This run uses the IHP SG13G2 PDK with a modified .lib file. The gates' delay, capacitance and power values were changed, so the results differ from those of the original IHP SG13G2. The other PDK files (.lef, .gds, wire RC) are unchanged.

## config.mk

```make
export PLATFORM = ihp-sg13g2
export DESIGN_NAME = decode_branch_unit
export DESIGN_NICKNAME = d
export VERILOG_FILES = /design/src/rtl/isa_pkg.sv /design/src/rtl/branch_resolve.sv /design/src/rtl/decode_branch_unit.sv
export SDC_FILE = /design/constraint.sdc
export NUM_CORES = 1
export LEC_CHECK = 0
export BUFFER_PORTS_ARGS = -buffer_cell sg13g2_buf_2
export CAP_MARGIN = 30
export CORE_MARGIN = 35
export CORE_UTILIZATION = 46
export CTS_BUF_LIST = sg13g2_buf_4
export CTS_CLUSTER_SIZE = 8
export DETAILED_ROUTE_END_ITERATION = 10
export GPL_TIMING_DRIVEN = 0
export LIB_FILES = /design/modified/sg13g2_stdcell_typ_1p20V_25C.lib
export PLACE_DENSITY = 0.76
export SYNTH_ARGS = -nofsm -noshare
export SYNTH_HDL_FRONTEND = slang
export SYNTH_SLANG_ARGS = --single-unit
```

## constraint.sdc

```tcl
create_clock -name clk -period 6.6 [get_ports clk]
set_clock_uncertainty 0.1 [all_clocks]
set_input_delay 1.98 -clock clk [delete_from_list [all_inputs] [get_ports clk]]
set_output_delay 1.98 -clock clk [all_outputs]
set_load 0.03 [all_outputs]
```

## src/rtl/isa_pkg.sv

```systemverilog
// ISA constants, FSM state encoding and instruction field positions for the decode stage.
// Holds no logic.
package isa_pkg;

    localparam logic [5:0] OP_RTYPE = 6'b000000;
    localparam logic [5:0] OP_JMP   = 6'b000010;
    localparam logic [5:0] OP_BC    = 6'b000011;
    localparam logic [5:0] OP_ADDI  = 6'b001000;
    localparam logic [5:0] OP_MVI   = 6'b001001;

    localparam int OPC_HI   = 31;
    localparam int OPC_LO   = 26;
    localparam int RS_HI    = 25;
    localparam int RS_LO    = 21;
    localparam int RT_HI    = 20;
    localparam int RT_LO    = 16;
    localparam int RD_HI    = 15;
    localparam int RD_LO    = 11;
    localparam int FUNCT_HI = 5;
    localparam int IMM_HI   = 15;
    localparam int J_HI     = 25;

    typedef enum logic [1:0] {
        ST_SKIP   = 2'd0,
        ST_RUN    = 2'd1,
        ST_SQUASH = 2'd2
    } dec_state_e;

endpackage

```

## src/rtl/branch_resolve.sv

```systemverilog
// Combinational JMP/BC resolution: taken flag and word-address target.
// Zero latency; no backpressure (pure function of its inputs).
module branch_resolve
    import isa_pkg::*;
(
    input  logic [31:0] pc,
    input  logic [31:0] ins,
    input  logic [31:0] rs_data,
    output logic        taken,
    output logic [31:0] target
);

    logic [5:0]  opcode;
    logic [31:0] imm_sext;
    logic        unused_rs;

    assign opcode   = ins[OPC_HI:OPC_LO];
    assign imm_sext = {{16{ins[IMM_HI]}}, ins[IMM_HI:0]};
    // Only the sign bit decides a BC; the rest of the register is not needed here.
    assign unused_rs = ^rs_data[30:0];

    always_comb begin
        taken  = 1'b0;
        target = pc + imm_sext;
        if (opcode == OP_JMP) begin
            taken  = 1'b1;
            target = {6'd0, ins[J_HI:0]};
        end else if (opcode == OP_BC) begin
            taken  = rs_data[31];
        end
    end

endmodule

```

## src/rtl/decode_branch_unit.sv

```systemverilog
// IF/ID register + field decode; resolves JMP/BC into a 1-cycle br/br_pc redirect, squashing wrong-path slots.
// Latency 1 cycle slot->id_*/br; no backpressure: one slot accepted or discarded every cycle.
module decode_branch_unit
    import isa_pkg::*;
#(
    parameter int SQUASH_SLOTS = 2,
    parameter int START_SKIP   = 1
) (
    input  logic        clk,
    input  logic        rst,
    input  logic [31:0] pc,
    input  logic [31:0] ins,
    input  logic [31:0] rs_data,
    output logic        br,
    output logic [31:0] br_pc,
    output logic [4:0]  rs_addr,
    output logic        id_valid,
    output logic [31:0] id_pc,
    output logic [31:0] id_ins,
    output logic [5:0]  id_opcode,
    output logic [4:0]  id_rs,
    output logic [4:0]  id_rt,
    output logic [4:0]  id_rd,
    output logic [5:0]  id_funct,
    output logic [31:0] id_imm
);

    dec_state_e  state_q, state_d;
    logic [1:0]  cnt_q, cnt_d;
    logic        capture;
    logic        redirect;
    logic        taken;
    logic [31:0] target;

    assign rs_addr = ins[RS_HI:RS_LO];

    branch_resolve u_resolve (
        .pc      (pc),
        .ins     (ins),
        .rs_data (rs_data),
        .taken   (taken),
        .target  (target)
    );

    always_comb begin
        state_d  = state_q;
        cnt_d    = cnt_q;
        capture  = 1'b0;
        redirect = 1'b0;
        case (state_q)
            ST_RUN: begin
                capture = 1'b1;
                if (taken) begin
                    redirect = 1'b1;
                    cnt_d    = 2'(SQUASH_SLOTS);
                    state_d  = ST_SQUASH;
                end
            end
            // SKIP and SQUASH both drop slots until the counter runs out.
            ST_SKIP, ST_SQUASH: begin
                if (cnt_q <= 2'd1) begin
                    state_d = ST_RUN;
                end else begin
                    cnt_d = cnt_q - 2'd1;
                end
            end
            default: state_d = ST_SKIP;
        endcase
    end

    always_ff @(posedge clk) begin
        if (rst) begin
            state_q  <= ST_SKIP;
            cnt_q    <= 2'(START_SKIP);
            br       <= 1'b0;
            br_pc    <= 32'd0;
            id_valid <= 1'b0;
            id_pc    <= 32'd0;
            id_ins   <= 32'd0;
        end else begin
            state_q  <= state_d;
            cnt_q    <= cnt_d;
            br       <= redirect;
            if (redirect) begin
                br_pc <= target;
            end
            id_valid <= capture;
            id_pc    <= pc;
            id_ins   <= capture ? ins : 32'd0;
        end
    end

    assign id_opcode = id_ins[OPC_HI:OPC_LO];
    assign id_rs     = id_ins[RS_HI:RS_LO];
    assign id_rt     = id_ins[RT_HI:RT_LO];
    assign id_rd     = id_ins[RD_HI:RD_LO];
    assign id_funct  = id_ins[FUNCT_HI:0];
    assign id_imm    = {{16{id_ins[IMM_HI]}}, id_ins[IMM_HI:0]};

endmodule

```

## ihp-sg13g2_excerpts/config.mk

```make
# From ihp-sg13g2/config.mk (excerpt)
# A value set with ?= is a default, which the design's own settings replace.
export DONT_USE_CELLS += \
sg13g2_lgcp_1 \
sg13g2_sighold \
sg13g2_slgcp_1 \
sg13g2_dfrbp_2
export MIN_ROUTING_LAYER    ?= Metal2
export MAX_ROUTING_LAYER    ?= Metal5
```

## ihp-sg13g2_excerpts/tech.lef

```lef
# From ihp-sg13g2/lef/sg13g2_tech.lef (excerpt)
LAYER Metal2
  TYPE ROUTING ;
  DIRECTION VERTICAL ;
  PITCH 0.48 ;
  WIDTH 0.20 ;
END Metal2
LAYER Metal3
  TYPE ROUTING ;
  DIRECTION HORIZONTAL ;
  PITCH 0.42 ;
  WIDTH 0.20 ;
END Metal3
LAYER Metal4
  TYPE ROUTING ;
  DIRECTION VERTICAL ;
  PITCH 0.48 ;
  WIDTH 0.20 ;
END Metal4
LAYER Metal5
  TYPE ROUTING ;
  DIRECTION HORIZONTAL ;
  PITCH 0.42 ;
  WIDTH 0.20 ;
END Metal5
# From ihp-sg13g2/lef/sg13g2_stdcell.lef (excerpt)
SITE CoreSite
  CLASS CORE ;
  SIZE 0.48 BY 3.78 ;
END CoreSite
```

## ihp-sg13g2_excerpts/setRC.tcl

```tcl
# From ihp-sg13g2/setRC.tcl (excerpt)
# Resistance in kohm and capacitance in pF, per um of wire. Final timing uses extracted values instead.
set_layer_rc -layer Metal2 -resistance 2.53519E-03 -capacitance 1.69121E-04
set_layer_rc -layer Metal3 -resistance 1.54329E-03 -capacitance 1.82832E-04
set_layer_rc -layer Metal4 -resistance 6.31424E-04 -capacitance 1.66454E-04
set_layer_rc -layer Metal5 -resistance 6.84051E-04 -capacitance 8.57431E-05
set_wire_rc -signal -resistance 2.07259E-03 -capacitance 1.73072E-04
set_wire_rc -clock -resistance 2.48603E-03 -capacitance 1.44812E-04
```

## ihp-sg13g2_excerpts/modified/cells.lib

```liberty
/* Modified .lib (not the original IHP SG13G2 values) */
/* Excerpt of the modified library that the flow read. Cells: for some kinds of gate, the type with
   the most total area after synthesis of run 1. Some cells of the worst setup path after synthesis
   of run 1 are included. Some of that path's arcs have their delay table, with only the index
   points near the path's slews and loads. Further tables are examples, with their first few index
   points only. Everything else is left out. */
/* /design/modified/sg13g2_stdcell_typ_1p20V_25C.lib (modified) */
library (sg13g2_stdcell_typ_1p20V_25C) {
  delay_model : table_lookup;
  capacitive_load_unit (1,pf);
  leakage_power_unit : "1pW";
  time_unit : "1ns";
  voltage_unit : "1V";
  nom_voltage : 1.2;
  power_lut_template (POWER_7x7ds1) {
    variable_1 : input_transition_time;
    variable_2 : total_output_net_capacitance;
  }
  lu_table_template (TIMING_DELAY_7x7ds1) {
    variable_1 : input_net_transition;
    variable_2 : total_output_net_capacitance;
  }
  power_lut_template (passive_POWER_7x1ds1) {
    variable_1 : input_transition_time;
  }
  cell (sg13g2_a21oi_1) {
    area : 9.072;
    cell_leakage_power : 42.3565;
    pin (Y) {
      direction : "output";
      function : "!((A1*A2)+B1)";
      max_capacitance : 0.3;
      timing () {
        related_pin : "A1";
        timing_sense : negative_unate;
        timing_type : combinational;
        cell_rise (TIMING_DELAY_7x7ds1) {
          index_1 ("0.0186, 0.0966");
          index_2 ("0.001, 0.0234");
          values ( \
            "0.059576, 0.226953", \
            "0.0922627, 0.268176" \
          );
        }
      }
    }
    pin (A1) {
      direction : "input";
      capacitance : 0.00195905;
    }
    pin (A2) {
      direction : "input";
      capacitance : 0.00198217;
    }
    pin (B1) {
      direction : "input";
      capacitance : 0.00187089;
    }
  }
  cell (sg13g2_and2_1) {
    area : 9.072;
    cell_leakage_power : 79.8138;
    pin (X) {
      direction : "output";
      function : "(A*B)";
      max_capacitance : 0.3;
      timing () {
        related_pin : "A";
        timing_sense : positive_unate;
        timing_type : combinational;
        cell_rise (TIMING_DELAY_7x7ds1) {
          index_1 ("0.0186, 0.0966");
          index_2 ("0.001, 0.0234");
          values ( \
            "0.104087, 0.212079", \
            "0.154625, 0.264145" \
          );
        }
      }
      internal_power () {
        related_pin : "B";
        rise_power (POWER_7x7ds1) {
          index_1 ("0.0186, 0.0966, 0.174");
          index_2 ("0.001, 0.0234, 0.039");
          values ( \
            "0.00627756, 0.00660088, 0.00660277", \
            "0.00607951, 0.00636894, 0.00644633", \
            "0.00604343, 0.00628469, 0.00631262" \
          );
        }
      }
    }
    pin (A) {
      direction : "input";
      capacitance : 0.00203405;
    }
    pin (B) {
      direction : "input";
      capacitance : 0.0020289;
    }
  }
  cell (sg13g2_buf_1) {
    area : 7.2576;
    cell_leakage_power : 77.2219;
    pin (X) {
      direction : "output";
      function : "A";
      max_capacitance : 0.3;
      timing () {
        related_pin : "A";
        timing_sense : positive_unate;
        timing_type : combinational;
        cell_rise (TIMING_DELAY_7x7ds1) {
          index_1 ("0.0186, 0.0966, 0.174");
          index_2 ("0.0234, 0.039");
          values ( \
            "0.155675, 0.214503", \
            "0.201458, 0.260381", \
            "0.230552, 0.289363" \
          );
        }
      }
      internal_power () {
        related_pin : "A";
        rise_power (POWER_7x7ds1) {
          index_1 ("0.0186, 0.0966, 0.174");
          index_2 ("0.001, 0.0234, 0.039");
          values ( \
            "0.00805733, 0.00863543, 0.00862058", \
            "0.0076747, 0.00814855, 0.00825683", \
            "0.00772827, 0.00807587, 0.00808803" \
          );
        }
      }
    }
    pin (A) {
      direction : "input";
      capacitance : 0.00165227;
    }
  }
  cell (sg13g2_dfrbpq_1) {
    area : 48.9888;
    cell_leakage_power : 372.677;
    pin (Q) {
      direction : "output";
      function : "IQ";
      max_capacitance : 0.3;
      timing () {
        related_pin : "CLK";
        timing_sense : non_unate;
        timing_type : rising_edge;
        cell_rise (TIMING_DELAY_7x7ds1) {
          index_1 ("0.0186, 0.0966");
          index_2 ("0.001, 0.0234, 0.039");
          values ( \
            "0.182885, 0.259221, 0.3099", \
            "0.226843, 0.303851, 0.354667" \
          );
        }
      }
    }
    pin (CLK) {
      direction : "input";
      capacitance : 0.00191108;
      internal_power () {
        rise_power (passive_POWER_7x1ds1) {
          index_1 ("0.0186, 0.0966");
          values ( \
            "0.0130352, 0.0125794" \
          );
        }
      }
    }
    pin (D) {
      direction : "input";
      capacitance : 0.000979538;
    }
    pin (RESET_B) {
      direction : "input";
      capacitance : 0.0035098;
    }
    ff (IQ,IQN) {
      clear : "RESET_B'";
      clocked_on : "CLK";
      next_state : "D";
    }
  }
  cell (sg13g2_inv_1) {
    area : 5.4432;
    cell_leakage_power : 25.2013;
    pin (Y) {
      direction : "output";
      function : "!(A)";
      max_capacitance : 0.3;
      timing () {
        related_pin : "A";
        timing_sense : negative_unate;
        timing_type : combinational;
        cell_rise (TIMING_DELAY_7x7ds1) {
          index_1 ("0.0186, 0.0966, 0.174");
          index_2 ("0.001, 0.0234");
          values ( \
            "0.0324922, 0.134137", \
            "0.0629368, 0.201259", \
            "0.0781457, 0.254427" \
          );
        }
      }
    }
    pin (A) {
      direction : "input";
      capacitance : 0.00203589;
    }
  }
  cell (sg13g2_mux2_1) {
    area : 18.144;
    cell_leakage_power : 169.974;
    pin (X) {
      direction : "output";
      function : "(!S*A0)+(S*A1)";
      max_capacitance : 0.3;
      timing () {
        related_pin : "A0";
        timing_sense : positive_unate;
        timing_type : combinational;
        cell_rise (TIMING_DELAY_7x7ds1) {
          index_1 ("0.0186, 0.0966");
          index_2 ("0.001, 0.0234, 0.039");
          values ( \
            "0.099536, 0.188509, 0.244435", \
            "0.144279, 0.233672, 0.289719" \
          );
        }
      }
    }
    pin (A0) {
      direction : "input";
      capacitance : 0.00222444;
    }
    pin (A1) {
      direction : "input";
      capacitance : 0.00230769;
    }
    pin (S) {
      direction : "input";
      capacitance : 0.00404025;
    }
  }
  cell (sg13g2_nand3_1) {
    area : 9.072;
    cell_leakage_power : 62.7731;
    pin (Y) {
      direction : "output";
      function : "!(A*B*C)";
      max_capacitance : 0.3;
      timing () {
        related_pin : "A";
        timing_sense : negative_unate;
        timing_type : combinational;
        cell_rise (TIMING_DELAY_7x7ds1) {
          index_1 ("0.0186, 0.0966");
          index_2 ("0.001, 0.0234, 0.039");
          values ( \
            "0.0404774, 0.141232, 0.209549", \
            "0.0778848, 0.209141, 0.279655" \
          );
        }
      }
    }
    pin (A) {
      direction : "input";
      capacitance : 0.00190065;
    }
    pin (B) {
      direction : "input";
      capacitance : 0.00198626;
    }
    pin (C) {
      direction : "input";
      capacitance : 0.00196625;
    }
  }
  cell (sg13g2_nor2_1) {
    area : 7.2576;
    cell_leakage_power : 44.7787;
    pin (Y) {
      direction : "output";
      function : "!(A+B)";
      max_capacitance : 0.3;
      timing () {
        related_pin : "A";
        timing_sense : negative_unate;
        timing_type : combinational;
        cell_rise (TIMING_DELAY_7x7ds1) {
          index_1 ("0.0186, 0.0966");
          index_2 ("0.001, 0.0234");
          values ( \
            "0.0398505, 0.164271", \
            "0.0623301, 0.193838" \
          );
        }
      }
    }
    pin (A) {
      direction : "input";
      capacitance : 0.00203726;
    }
    pin (B) {
      direction : "input";
      capacitance : 0.00195577;
    }
  }
  cell (sg13g2_o21ai_1) {
    area : 9.072;
    cell_leakage_power : 96.2464;
    pin (Y) {
      direction : "output";
      function : "!((A1+A2)*B1)";
      max_capacitance : 0.3;
      timing () {
        related_pin : "A1";
        timing_sense : negative_unate;
        timing_type : combinational;
        cell_rise (TIMING_DELAY_7x7ds1) {
          index_1 ("0.0186, 0.0966");
          index_2 ("0.001, 0.0234, 0.039");
          values ( \
            "0.0655047, 0.219154, 0.324364", \
            "0.0934413, 0.250911, 0.356399" \
          );
        }
      }
    }
    pin (A1) {
      direction : "input";
      capacitance : 0.0028321;
    }
    pin (A2) {
      direction : "input";
      capacitance : 0.0028061;
    }
    pin (B1) {
      direction : "input";
      capacitance : 0.00269609;
    }
  }
  cell (sg13g2_or4_1) {
    area : 14.5152;
    cell_leakage_power : 45.9203;
    pin (X) {
      direction : "output";
      function : "(A+B+C+D)";
      max_capacitance : 0.3;
      timing () {
        related_pin : "A";
        timing_sense : positive_unate;
        timing_type : combinational;
        cell_rise (TIMING_DELAY_7x7ds1) {
          index_1 ("0.0186, 0.0966");
          index_2 ("0.001, 0.0234, 0.039");
          values ( \
            "0.104027, 0.211274, 0.279319", \
            "0.17037, 0.277382, 0.34545" \
          );
        }
      }
    }
    pin (A) {
      direction : "input";
      capacitance : 0.00258785;
    }
    pin (B) {
      direction : "input";
      capacitance : 0.00249715;
    }
    pin (C) {
      direction : "input";
      capacitance : 0.00246439;
    }
    pin (D) {
      direction : "input";
      capacitance : 0.00238229;
    }
  }
  cell (sg13g2_tiehi) {
    area : 7.2576;
    cell_leakage_power : 38.3236;
    pin (L_HI) {
      direction : "output";
      function : "1";
    }
  }
  cell (sg13g2_xnor2_1) {
    area : 14.5152;
    cell_leakage_power : 128.546;
    pin (Y) {
      direction : "output";
      function : "!(A^B)";
      max_capacitance : 0.3;
      timing () {
        related_pin : "A";
        timing_sense : non_unate;
        timing_type : combinational;
        cell_rise (TIMING_DELAY_7x7ds1) {
          index_1 ("0.0186, 0.0966");
          index_2 ("0.001, 0.0234");
          values ( \
            "0.0565719, 0.193872", \
            "0.0852153, 0.227326" \
          );
        }
      }
    }
    pin (A) {
      direction : "input";
      capacitance : 0.00365416;
    }
    pin (B) {
      direction : "input";
      capacitance : 0.0033074;
    }
  }
}
```

(results with the modified .lib)
The excerpt's cells in the synthesized netlist of run 1
- cells by type (library cell ; number ; area of all instances (um^2)):
    dfrbpq_1 ; 102 ; 4996.9
    buf_1 ; 106 ; 769.3
    and2_1 ; 45 ; 408.2
    a21oi_1 ; 43 ; 390.1
    o21ai_1 ; 42 ; 381.0
    nor2_1 ; 48 ; 348.4
    nand3_1 ; 35 ; 317.5
    xnor2_1 ; 21 ; 304.8
    mux2_1 ; 14 ; 254.0
    or4_1 ; 8 ; 116.1
    inv_1 ; 19 ; 103.4
    tiehi ; 1 ; 7.3
    types not in the excerpt (26) ; 272 ; 3103.7
    total ; 756 ; 11500.7

Cell delays on the worst setup path before layout of run 1
No wires, ideal clock.
- kind: input-to-output
- arrival at the input port: 1.9800 ns
- arcs (library cell ; timing arc ; edges ; input slew (ns) ; output load (pF) ; arc delay (ns)):
    buf_1 ; A -> X ; rise -> rise ; 0.0000 ; 0.0300 ; 0.1696
- arrival: 2.1496 ns
- data required time: 4.5200 ns
- slack: 2.3704 ns

(results with the modified .lib)
==> results of run 1 <==
[cell usage after synthesis, drive strengths merged]
library cell  instances  share of area
a21o                 14          0.015
a21oi                48          0.040
a221oi                7         0.0088
a22oi                20          0.019
and2                 45          0.035
and3                 11          0.012
and4                  5         0.0063
buf                 135           0.11
dfrbpq              102           0.43
dlygate4sd2           1         0.0013
inv                  20         0.0099
mux2                 14          0.022
nand2                35          0.022
nand2b               10         0.0079
nand3                35          0.028
nand3b               18          0.020
nand4                 7         0.0066
nor2                 49          0.031
nor2b                31          0.024
nor3                 35          0.028
nor4                 12          0.012
o21ai                42          0.033
or2                  14          0.011
or3                   5         0.0055
or4                   8          0.010
tiehi                 1        0.00063
xnor2                21          0.027
xor2                 11          0.014
[cell type report]
cell class | count | share of cell area
Multi-Input combinational cell | 497 | 0.345
Sequential cell | 102 | 0.341
Timing Repair Buffer | 243 | 0.145
Buffer | 136 | 0.0903
Tie cell | 102 | 0.0505
Clock buffer | 17 | 0.0168
Inverter | 20 | 0.00780
Clock inverter | 10 | 0.00371
[report_power, final]
group	total [uW]	internal, uW	switching (uW)
combinational	254	119	135
sequential	1020	1010	5.02
clock	251	138	113
total	1520	1270	253
[logic make-up (layout without fill, tap and decap cells)]
logic type | after synthesis | in the layout | synth area share
AOI/OAI and AO/OA | 131 | 131 | 0.117
and+or+nand+nor | 320 | 320 | 0.261
muxes | 14 | 14 | 0.0221
buffers and inverters | 156 | 426 | 0.125
DFF | 102 | 102 | 0.434
other | 1 | 102 | 0.000631
xor gates and xnor gates | 32 | 32 | 0.0404
[critical path: stages]
cell,delay (ns)
buf_2,0.10
buf_1,0.10
buf_2,0.15
[registers in the layout, indices dropped and copies added (netlist names)]
| register | flops |
|---|---|
| br | 1 |
| id_ins | 32 |
| id_pc | 32 |
| id_valid | 1 |
| cnt_q | 2 |
| state_q | 2 |
| br_pc | 32 |
[through the flow]
| stage | std cells | cell area (um2) | hold slack [ns] |
|---|---|---|---|
| global route | 1127 | 14700 | 0.266 |
| finish | 1127 | 14700 | 0.249 |
| detailed placement | 1100 | 14400 | 0.224 |
| floorplan | 857 | 12200 | 0.241 |
| global placement | 1053 | 14000 | 0.215 |
| CTS | 1127 | 14700 | 0.254 |
[worst max-delay path by stage]
stage / from / to / slack [ns] / cells after the start
floorplan: ins[21] / rs_addr[0] / 2.37 / 1
global placement: ins[24] / rs_addr[3] / 2.19 / 3
detailed placement: ins[30] / br_pc[14] / 1.86 / 13
CTS: ins[25] / rs_addr[4] / 2.19 / 3
global route: ins[30] / br_pc[8] / 2.05 / 13
finish: ins[22] / rs_addr[1] / 2.18 / 3
[routing by layer]
layer	share of wire	routed length, um	vias up	global-route usage
Metal5	0.00035	12	-	0
Metal4	0.031	1070	4	0.00141
Metal3	0.45	15400	166	0.138
Metal2	0.52	17600	2761	0.204
Metal1	-	-	3215	-
==> impl_metrics.json, run 1 <==
{
  "cp-start-kind": "input port",
  "final_common_cell": "buf_2",
  "dieArea_um2": 52000,
  "path_max_fanout": 3,
  "fin_nets": 1217,
  "finalSetupTns_ns": 0,
  "avgViaCountPerCell": 5.45,
  "numCtsBuffers": 17,
  "drive_above_1_share": 0.224,
  "critPathRequiredTime_ns": 4.52,
  "drv_fanout": 1,
  "critPathKind": "in2out",
  "p_per_area_nw_per_um2": 104,
  "setup_viol": 0,
  "grtUsageTotal": 0.0843,
  "register_area_um2": 5000,
  "synth_seq_cells": 102,
  "first_pass_iters": 4,
  "worst_slack_ns": 2.18,
  "num_rows": 41,
  "core_area_um2": 24500,
  "syn2layout_area_growth_pct": 27.4,
  "routedWlPerCell_um": 30.3,
  "fillers": 1422,
  "portBuffers": 196,
  "start_util": 0.470,
  "syn_avg_cell_area_um2": 15.2,
  "arrival_ns": 2.34,
  "vias": 6146,
  "antennaDiodeCount": 0,
  "cts.repair.resized": 0,
  "cts_setup_buffers": 0,
  "postSynthCellCount": 756,
  "rsz0062_at_grt": "no",
  "antenna_found_initial": 0,
  "hold_viol_final": 0,
  "pre_cts_ws_ns": 1.86,
  "gp_congestion": 0.583,
  "drv_slew": 0,
  "boundaryPins": 260,
  "yosys_warnings": 1,
  "dieWidth_um": 228,
  "hp-start": "br_pc[5]",
  "ant_nets": 0,
  "drv_cap": 0,
  "endpoint_kind": "primary output",
  "htreeDepth": 4,
  "syn_area_um2": 11500,
  "grt_pass1_vias": 6122,
  "dp_hpwl_um": 29100,
  "timing.final.crit_share": 0.669,
  "clkTransAtPathRegs_ns": 0.07,
  "clkSinkCount": 102,
  "cts-root-buf": "buf_4",
  "outcome": "finished, violations left",
  "r2r_cells": 13,
  "routed_wl_um": 34100,
  "synth_cell_types": 38,
  "seq_area_frac_synth": 0.434,
  "timing.rr.start": "state_q[0]",
  "ctsLongestPathBuffers": 2,
  "hold_depth": 2,
  "clock.fmax_mhz": 226,
  "cts_hold_buf": 0,
  "hp-class": "reg2reg",
  "rrSetupSlack_ns": 3.59,
  "worstMarginPinSlew_ns": 0.372,
  "grt_pass1_wl_um": 47900,
  "layout_common_cells": "buf_2 (204), buf_1 (153), dfrbpq_1 (102), tiehi (102), nor2_1 (48)",
  "clk_latency_ns": 0.39,
  "peakVddDrop_v": 0.00146,
  "tritoncts": "built",
  "worstReg2RegEnd": "br_pc[8]",
  "fin_crit_ns": 4.42,
  "grt_max_degree": 17,
  "min_to": "br_pc[5]",
  "drc": 0,
  "failed_checks": "fanout limit",
  "finalPower_uw": 1520,
  "multi_input_area_um2": 5060,
  "leakage_uw": 0.447,
  "die_h_um": 228,
  "slew-limit-headroom": 0.851,
  "drt_iter0_markers": 269,
  "postLayoutCoreUtil": 0.599,
  "overflow": 0,
  "tapCellCount": 0
}
Power figures use the tool's default switching activity.
==> run 2: changes to the inputs <==
--- a/config.mk
+++ b/config.mk
@@ -5,6 +5,7 @@
 export SDC_FILE = /design/constraint.sdc
 export NUM_CORES = 1
 export LEC_CHECK = 0
+export ABC_AREA = 1
 export BUFFER_PORTS_ARGS = -buffer_cell sg13g2_buf_2
 export CAP_MARGIN = 30
 export CORE_MARGIN = 35
@@ -14,7 +15,7 @@
 export DETAILED_ROUTE_END_ITERATION = 10
 export GPL_TIMING_DRIVEN = 0
 export LIB_FILES = /design/modified/sg13g2_stdcell_typ_1p20V_25C.lib
-export PLACE_DENSITY = 0.76
+export PLACE_DENSITY = 0.8
 export SYNTH_ARGS = -nofsm -noshare
 export SYNTH_HDL_FRONTEND = slang
 export SYNTH_SLANG_ARGS = --single-unit
==> constraint.sdc (replaced) <==
create_clock -name clk -period 3.6 [get_ports clk]
set_clock_uncertainty 0.1 [all_clocks]
set_input_delay 1.08 -clock clk [delete_from_list [all_inputs] [get_ports clk]]
set_output_delay 1.08 -clock clk [all_outputs]
set_load 0.03 [all_outputs]
(results with the modified .lib)
==> impl_metrics.json, run 2 <==
{
  "grt_use_metal2": 0.194,
  "slew-limit-headroom": 0.884,
  "die_h_um": 220,
  "dp_cells": 1080,
  "path_buf_inv": 9,
  "arrival_ns": 3.26,
  "ctsLongestPathBuffers": 2,
  "drt_iter0_markers": 199,
  "start_util": 0.481,
  "first_pass_iters": 4,
  "hold_viol_final": 0,
  "yosys_warnings": 1,
  "fin_nets": 1197,
  "boundaryPins": 260,
  "timing.final.crit_share": 0.858,
  "overflow": 0,
  "cts.repair.resized": 0,
  "yosysTopAreaCell": "dfrbpq_1",
  "worstMarginPinSlew_ns": 0.290,
  "antenna_found_initial": 0,
  "vias": 5289,
  "portBuffers": 226,
  "outcome": "finished, violations left",
  "dieWidth_um": 220,
  "seq_area_frac_synth": 0.483,
  "p_per_area_nw_per_um2": 197,
  "clk_latency_ns": 0.40,
  "num_rows": 38,
  "drc": 0,
  "grt_pass1_vias": 5267,
  "instances_no_fill": 1107,
  "synth_top_cell_area_share": 0.483,
  "grt_busiest_layer": "Metal2",
  "drv_cap": 0,
  "cts_setup_buffers": 0,
  "endpoint_kind": "flip-flop",
  "dp_hpwl_um": 25800,
  "cp-start-kind": "input port",
  "finalSetupTns_ns": 0,
  "leakage_uw": 0.367,
  "grtUsagemetal3": 0.127,
  "fin_crit_ns": 3.09,
  "cp_top_family": "buffers and inverters",
  "gp_congestion": 0.588,
  "holdWs_ns": 0.221,
  "yosysMostFrequentCell": "nor2_1",
  "dieArea_um2": 48400,
  "grt_max_degree": 17,
  "synth_commonest_cells": "nor2_1 (141), dfrbpq_1 (102), inv_1 (98)",
  "critical-path-slowest-cell": "buf_1",
  "synth_area_leaders": "dfrbpq_1 (48%), nor2_1 (9.9%), buf_1 (5.9%), inv_1 (5.2%), a21oi_1 (4.0%)",
  "syn2layout_area_growth_pct": 31.8,
  "critPathRequiredTime_ns": 3.77,
  "drv_fanout": 1,
  "clock.fmax_mhz": 324,
  "rsz0062_at_grt": "no",
  "path_max_fanout": 8,
  "antennaDiodeCount": 0,
  "postSynthCellCount": 725,
  "syn_area_um2": 10300,
  "drv_slew": 0,
  "final_common_cell": "buf_2",
  "routedWlPerCell_um": 26.5,
  "postLayoutCoreUtil": 0.634,
  "peakVddDrop_v": 0.00262,
  "clkTransAtPathRegs_ns": 0.06,
  "top_regs": "br_pc: 32 flops, id_ins: 32 flops, id_pc: 32 flops",
  "tritoncts": "built",
  "clkSinkCount": 102,
  "synth_ff_type": "dfrbpq_1",
  "synth_cell_types": 29,
  "critPathMaxStageDelay_ns": 0.25,
  "setup_viol": 0,
  "cts-root-buf": "buf_4",
  "crit_chain": "buf_2, buf_4, buf_1, buf_4, buf_1, buf_4, buf_1, xor2_1, inv_1, nor2_1, a21oi_1, inv_1, nor3_1, nor2_2, a21oi_1, nor2_1",
  "use_metal4": 0.00124,
  "ant_nets": 0,
  "syn_avg_cell_area_um2": 14.3,
  "hp-class": "reg2reg",
  "htreeDepth": 4,
  "avgViaCountPerCell": 4.78,
  "critPathKind": "in2reg",
  "numCtsBuffers": 17,
  "layout_common_cells": "buf_2 (227), nor2_1 (141), buf_1 (112), inv_1 (108)",
  "synth_seq_cells": 102,
  "routed_wl_um": 29300,
  "drive_above_1_share": 0.282,
  "grtUsageTotal": 0.0789,
  "tapCellCount": 0,
  "failed_checks": "fanout limit",
  "grt_pass1_wl_um": 41100,
  "cts_hold_buf": 0,
  "core_area_um2": 21500
}
==> run 2: kinds of logic after synthesis <==
kind of cell,after synthesis,synth area share
compound gates,112,0.105
xor+xnor,32,0.0449
buf+inv,189,0.118
flops,102,0.483
other cells,1,0.000702
simple gates,289,0.248
==> run 2: final timing paths <==
kind | start | endpoint | slack, ns | depth (start not counted)
min | state_q[1] | id_valid | 0.22 | 1
min reg2reg | state_q[1] | id_valid | 0.22 | 1
max | ins[15] | br_pc[29] | 0.51 | 16
max reg2reg | state_q[0] | br_pc[27] | 1.81 | 8
==> run 2: layout make-up <==
type / instances / area, um2
tie: 102 / 740
multi-input combinational: 433 / 4110
clock inverter: 10 / 54.4
clock buffer: 17 / 247
timing repair buffer: 254 / 2250
buffer: 89 / 677
sequential: 102 / 5000
inverter: 100 / 548
fill: 1174 / 7880
==> run 2: stage by stage <==
stage | area [um2] | setup slack [ns] | power (uW)
after CTS | 13600 | 0.558 | 2700
after global routing | 13600 | 0.369 | 2780
after global placement | 13100 | 0.547 | 2250
final | 13600 | 0.512 | 2680
after detailed placement | 13300 | 0.122 | 2260
after floorplan | 11100 | 0.935 | 2110
==> run 2: routing by layer <==
layer,vias to the layer above,part of all wire,wire length (um)
Metal3,101,0.44,12900
Metal1,2943,-,-
Metal5,-,0,0
Metal4,0,0.030,883
Metal2,2245,0.53,15500
==> run 2: where the power goes <==
group	internal (uW)	switching [uW]	total, uW
Clock	253	204	458
Combinational	175	206	381
Sequential	1840	6.52	1840
==> run 2: worst register-to-register path, stage delays in order, from the launching register on <==
cell and delay, ns:
dfrbpq_1 0.26, inv_1 0.10, nor3_1 0.24, inv_2 0.12, buf_1 0.21, buf_1 0.18
buf_1 0.23, a22oi_1 0.17, nor2_1 0.05
==> run 3: changes to the inputs <==
--- a/config.mk
+++ b/config.mk
@@ -16,6 +16,7 @@
 export GPL_TIMING_DRIVEN = 0
 export LIB_FILES = /design/modified/sg13g2_stdcell_typ_1p20V_25C.lib
 export PLACE_DENSITY = 0.8
+export RECOVER_POWER = 25
 export SYNTH_ARGS = -nofsm -noshare
 export SYNTH_HDL_FRONTEND = slang
 export SYNTH_SLANG_ARGS = --single-unit
(results with the modified .lib)
==> impl_metrics.json, run 3 (synthesized netlist as in run 2, its figures left out) <==
{
  "gp_congestion": 0.588,
  "hold_viol_final": 0,
  "power.internal_uw": 2260,
  "fin_nets": 1197,
  "seq_power_share": 0.688,
  "top_regs": "br_pc: 32 flops, id_ins: 32 flops, id_pc: 32 flops",
  "num_rows": 38,
  "avgViaCountPerCell": 4.78,
  "endpoint_kind": "flip-flop",
  "grt_use_metal2": 0.194,
  "arrival_ns": 3.26,
  "peakVddDrop_v": 0.00260,
  "fin_crit_ns": 3.08,
  "worstMarginPinSlew_ns": 0.293,
  "comb_power_share": 0.141,
  "numCtsBuffers": 17,
  "cts-root-buf": "buf_4",
  "drc": 0,
  "wl_metal4_um": 861,
  "portBuffers": 226,
  "vias": 5288,
  "dieArea_um2": 48400,
  "clock.fmax_mhz": 325,
  "overflow": 0,
  "syn2layout_area_growth_pct": 31.4,
  "critPathKind": "in2reg",
  "drive_above_1_share": 0.261,
  "drt_iter0_markers": 188,
  "crit_chain": "buf_2, buf_4, buf_1, buf_4, buf_1, buf_4, buf_1, xor2_1, inv_1, nor2_1, a21oi_1, nor3_1, nor3_2, nor2_2, nor2_2",
  "grtUsageTotal": 0.0789,
  "critical-path-slowest-cell": "buf_1",
  "grt_busiest_layer": "Metal2",
  "grtUsagemetal3": 0.127,
  "finalPower_uw": 2680,
  "drv_cap": 0,
  "register_area_um2": 5000,
  "tapCellCount": 0,
  "tritoncts": "built",
  "clkTransAtPathRegs_ns": 0.07,
  "final_common_cell": "buf_2",
  "p_per_area_nw_per_um2": 197,
  "timing.final.crit_share": 0.855,
  "dp_hpwl_um": 25800,
  "clock_power_share": 0.171,
  "slew-limit-headroom": 0.883,
  "cp-start-kind": "input port",
  "wl_metal3_um": 13000,
  "first_pass_iters": 4,
  "wl_metal2_um": 15500,
  "core_area_um2": 21500,
  "fillers": 1186,
  "setup_viol": 0,
  "clk_latency_ns": 0.40,
  "postLayoutCoreUtil": 0.632,
  "drv_fanout": 1,
  "htreeDepth": 4,
  "hp-class": "reg2reg",
  "die_h_um": 220,
  "start_util": 0.481,
  "drv_slew": 0,
  "cts.repair.resized": 0,
  "p_sw_uw": 416,
  "dieWidth_um": 220,
  "multi_input_area_um2": 4110,
  "failed_checks": "fanout limit",
  "ant_nets": 0,
  "clkSinkCount": 102,
  "use_metal4": 0.00124,
  "finalSetupTns_ns": 0,
  "leakage_uw": 0.366,
  "ctsLongestPathBuffers": 2,
  "cts_hold_buf": 0,
  "grt_max_degree": 17,
  "switching_share": 0.155,
  "boundaryPins": 260,
  "cts_setup_buffers": 0,
  "grt_pass1_vias": 5267,
  "outcome": "finished, violations left",
  "rsz0062_at_grt": "no",
  "grt_pass1_wl_um": 41100,
  "critPathMaxStageDelay_ns": 0.25,
  "critPathRequiredTime_ns": 3.78,
  "path_max_fanout": 8,
  "layout_common_cells": "buf_2 (204), nor2_1 (141), buf_1 (135), inv_1 (108)",
  "routed_wl_um": 29300,
  "antenna_found_initial": 0,
  "antennaDiodeCount": 0,
  "routedWlPerCell_um": 26.5
}
==> run 3: cell types whose count changed in the layout (fill, tap and decap cells not counted) <==
cell   previous run  this run
buf_1           112       135
buf_2           227       204
==> run 3: per-layer routing <==
| metal | part of all wire | up-vias |
|---|---|---|
| Metal1 | - | 2944 |
| Metal2 | 0.53 | 2242 |
| Metal3 | 0.44 | 102 |
| Metal4 | 0.029 | 0 |
| Metal5 | 0 | - |
==> run 3: area by class of cell <==
class	instances	share of cell area
multi-input combinational	433	0.303
inverter	100	0.0403
clock buffer	17	0.0182
buffer	89	0.0498
tie	102	0.0545
sequential	102	0.368
timing repair buffer	254	0.163
clock inverter	10	0.00401
==> run 3: path summary, 6_finish.rpt <==
check                   end        from  slack [ns]  depth (start not counted)
setup / recovery  br_pc[31]     ins[15]        0.52                         15
hold reg to reg    id_valid  state_q[1]        0.22                          1
setup reg to reg  br_pc[27]  state_q[0]        1.82                          8
hold / removal     id_valid  state_q[1]        0.22                          1
==> run 3: critical path: cells and delay by family <==
| kind | cells | cell delay (ns) |
|---|---|---|
| buf+inv | 8 | 1.48 |
| compound gates | 1 | 0.13 |
| xor+xnor | 1 | 0.20 |
| simple gates | 5 | 0.37 |
==> run 3: metrics by stage <==
| stage | hold WS (ns) | worst slack, ns | area, um2 | instances |
|---|---|---|---|---|
| 6_report | 0.221 | 0.522 | 13600 | 1107 |
| 3_5_place_dp | 0.199 | 0.122 | 13300 | 1080 |
| 3_3_place_gp | 0.193 | 0.547 | 13100 | 1052 |
| 2_1_floorplan | 0.177 | 0.935 | 11100 | 826 |
| 5_1_grt | 0.253 | 0.369 | 13600 | 1107 |
| 4_1_cts | 0.221 | 0.558 | 13600 | 1107 |
==> run 3: power groups by stage <==
stage	logic, uW	clock network, uW	registers [uW]
after floorplan	196	0	1910
after global placement	370	0	1880
after detailed placement	383	0	1880
after CTS	384	473	1840
after global routing	416	516	1840
final	378	458	1840
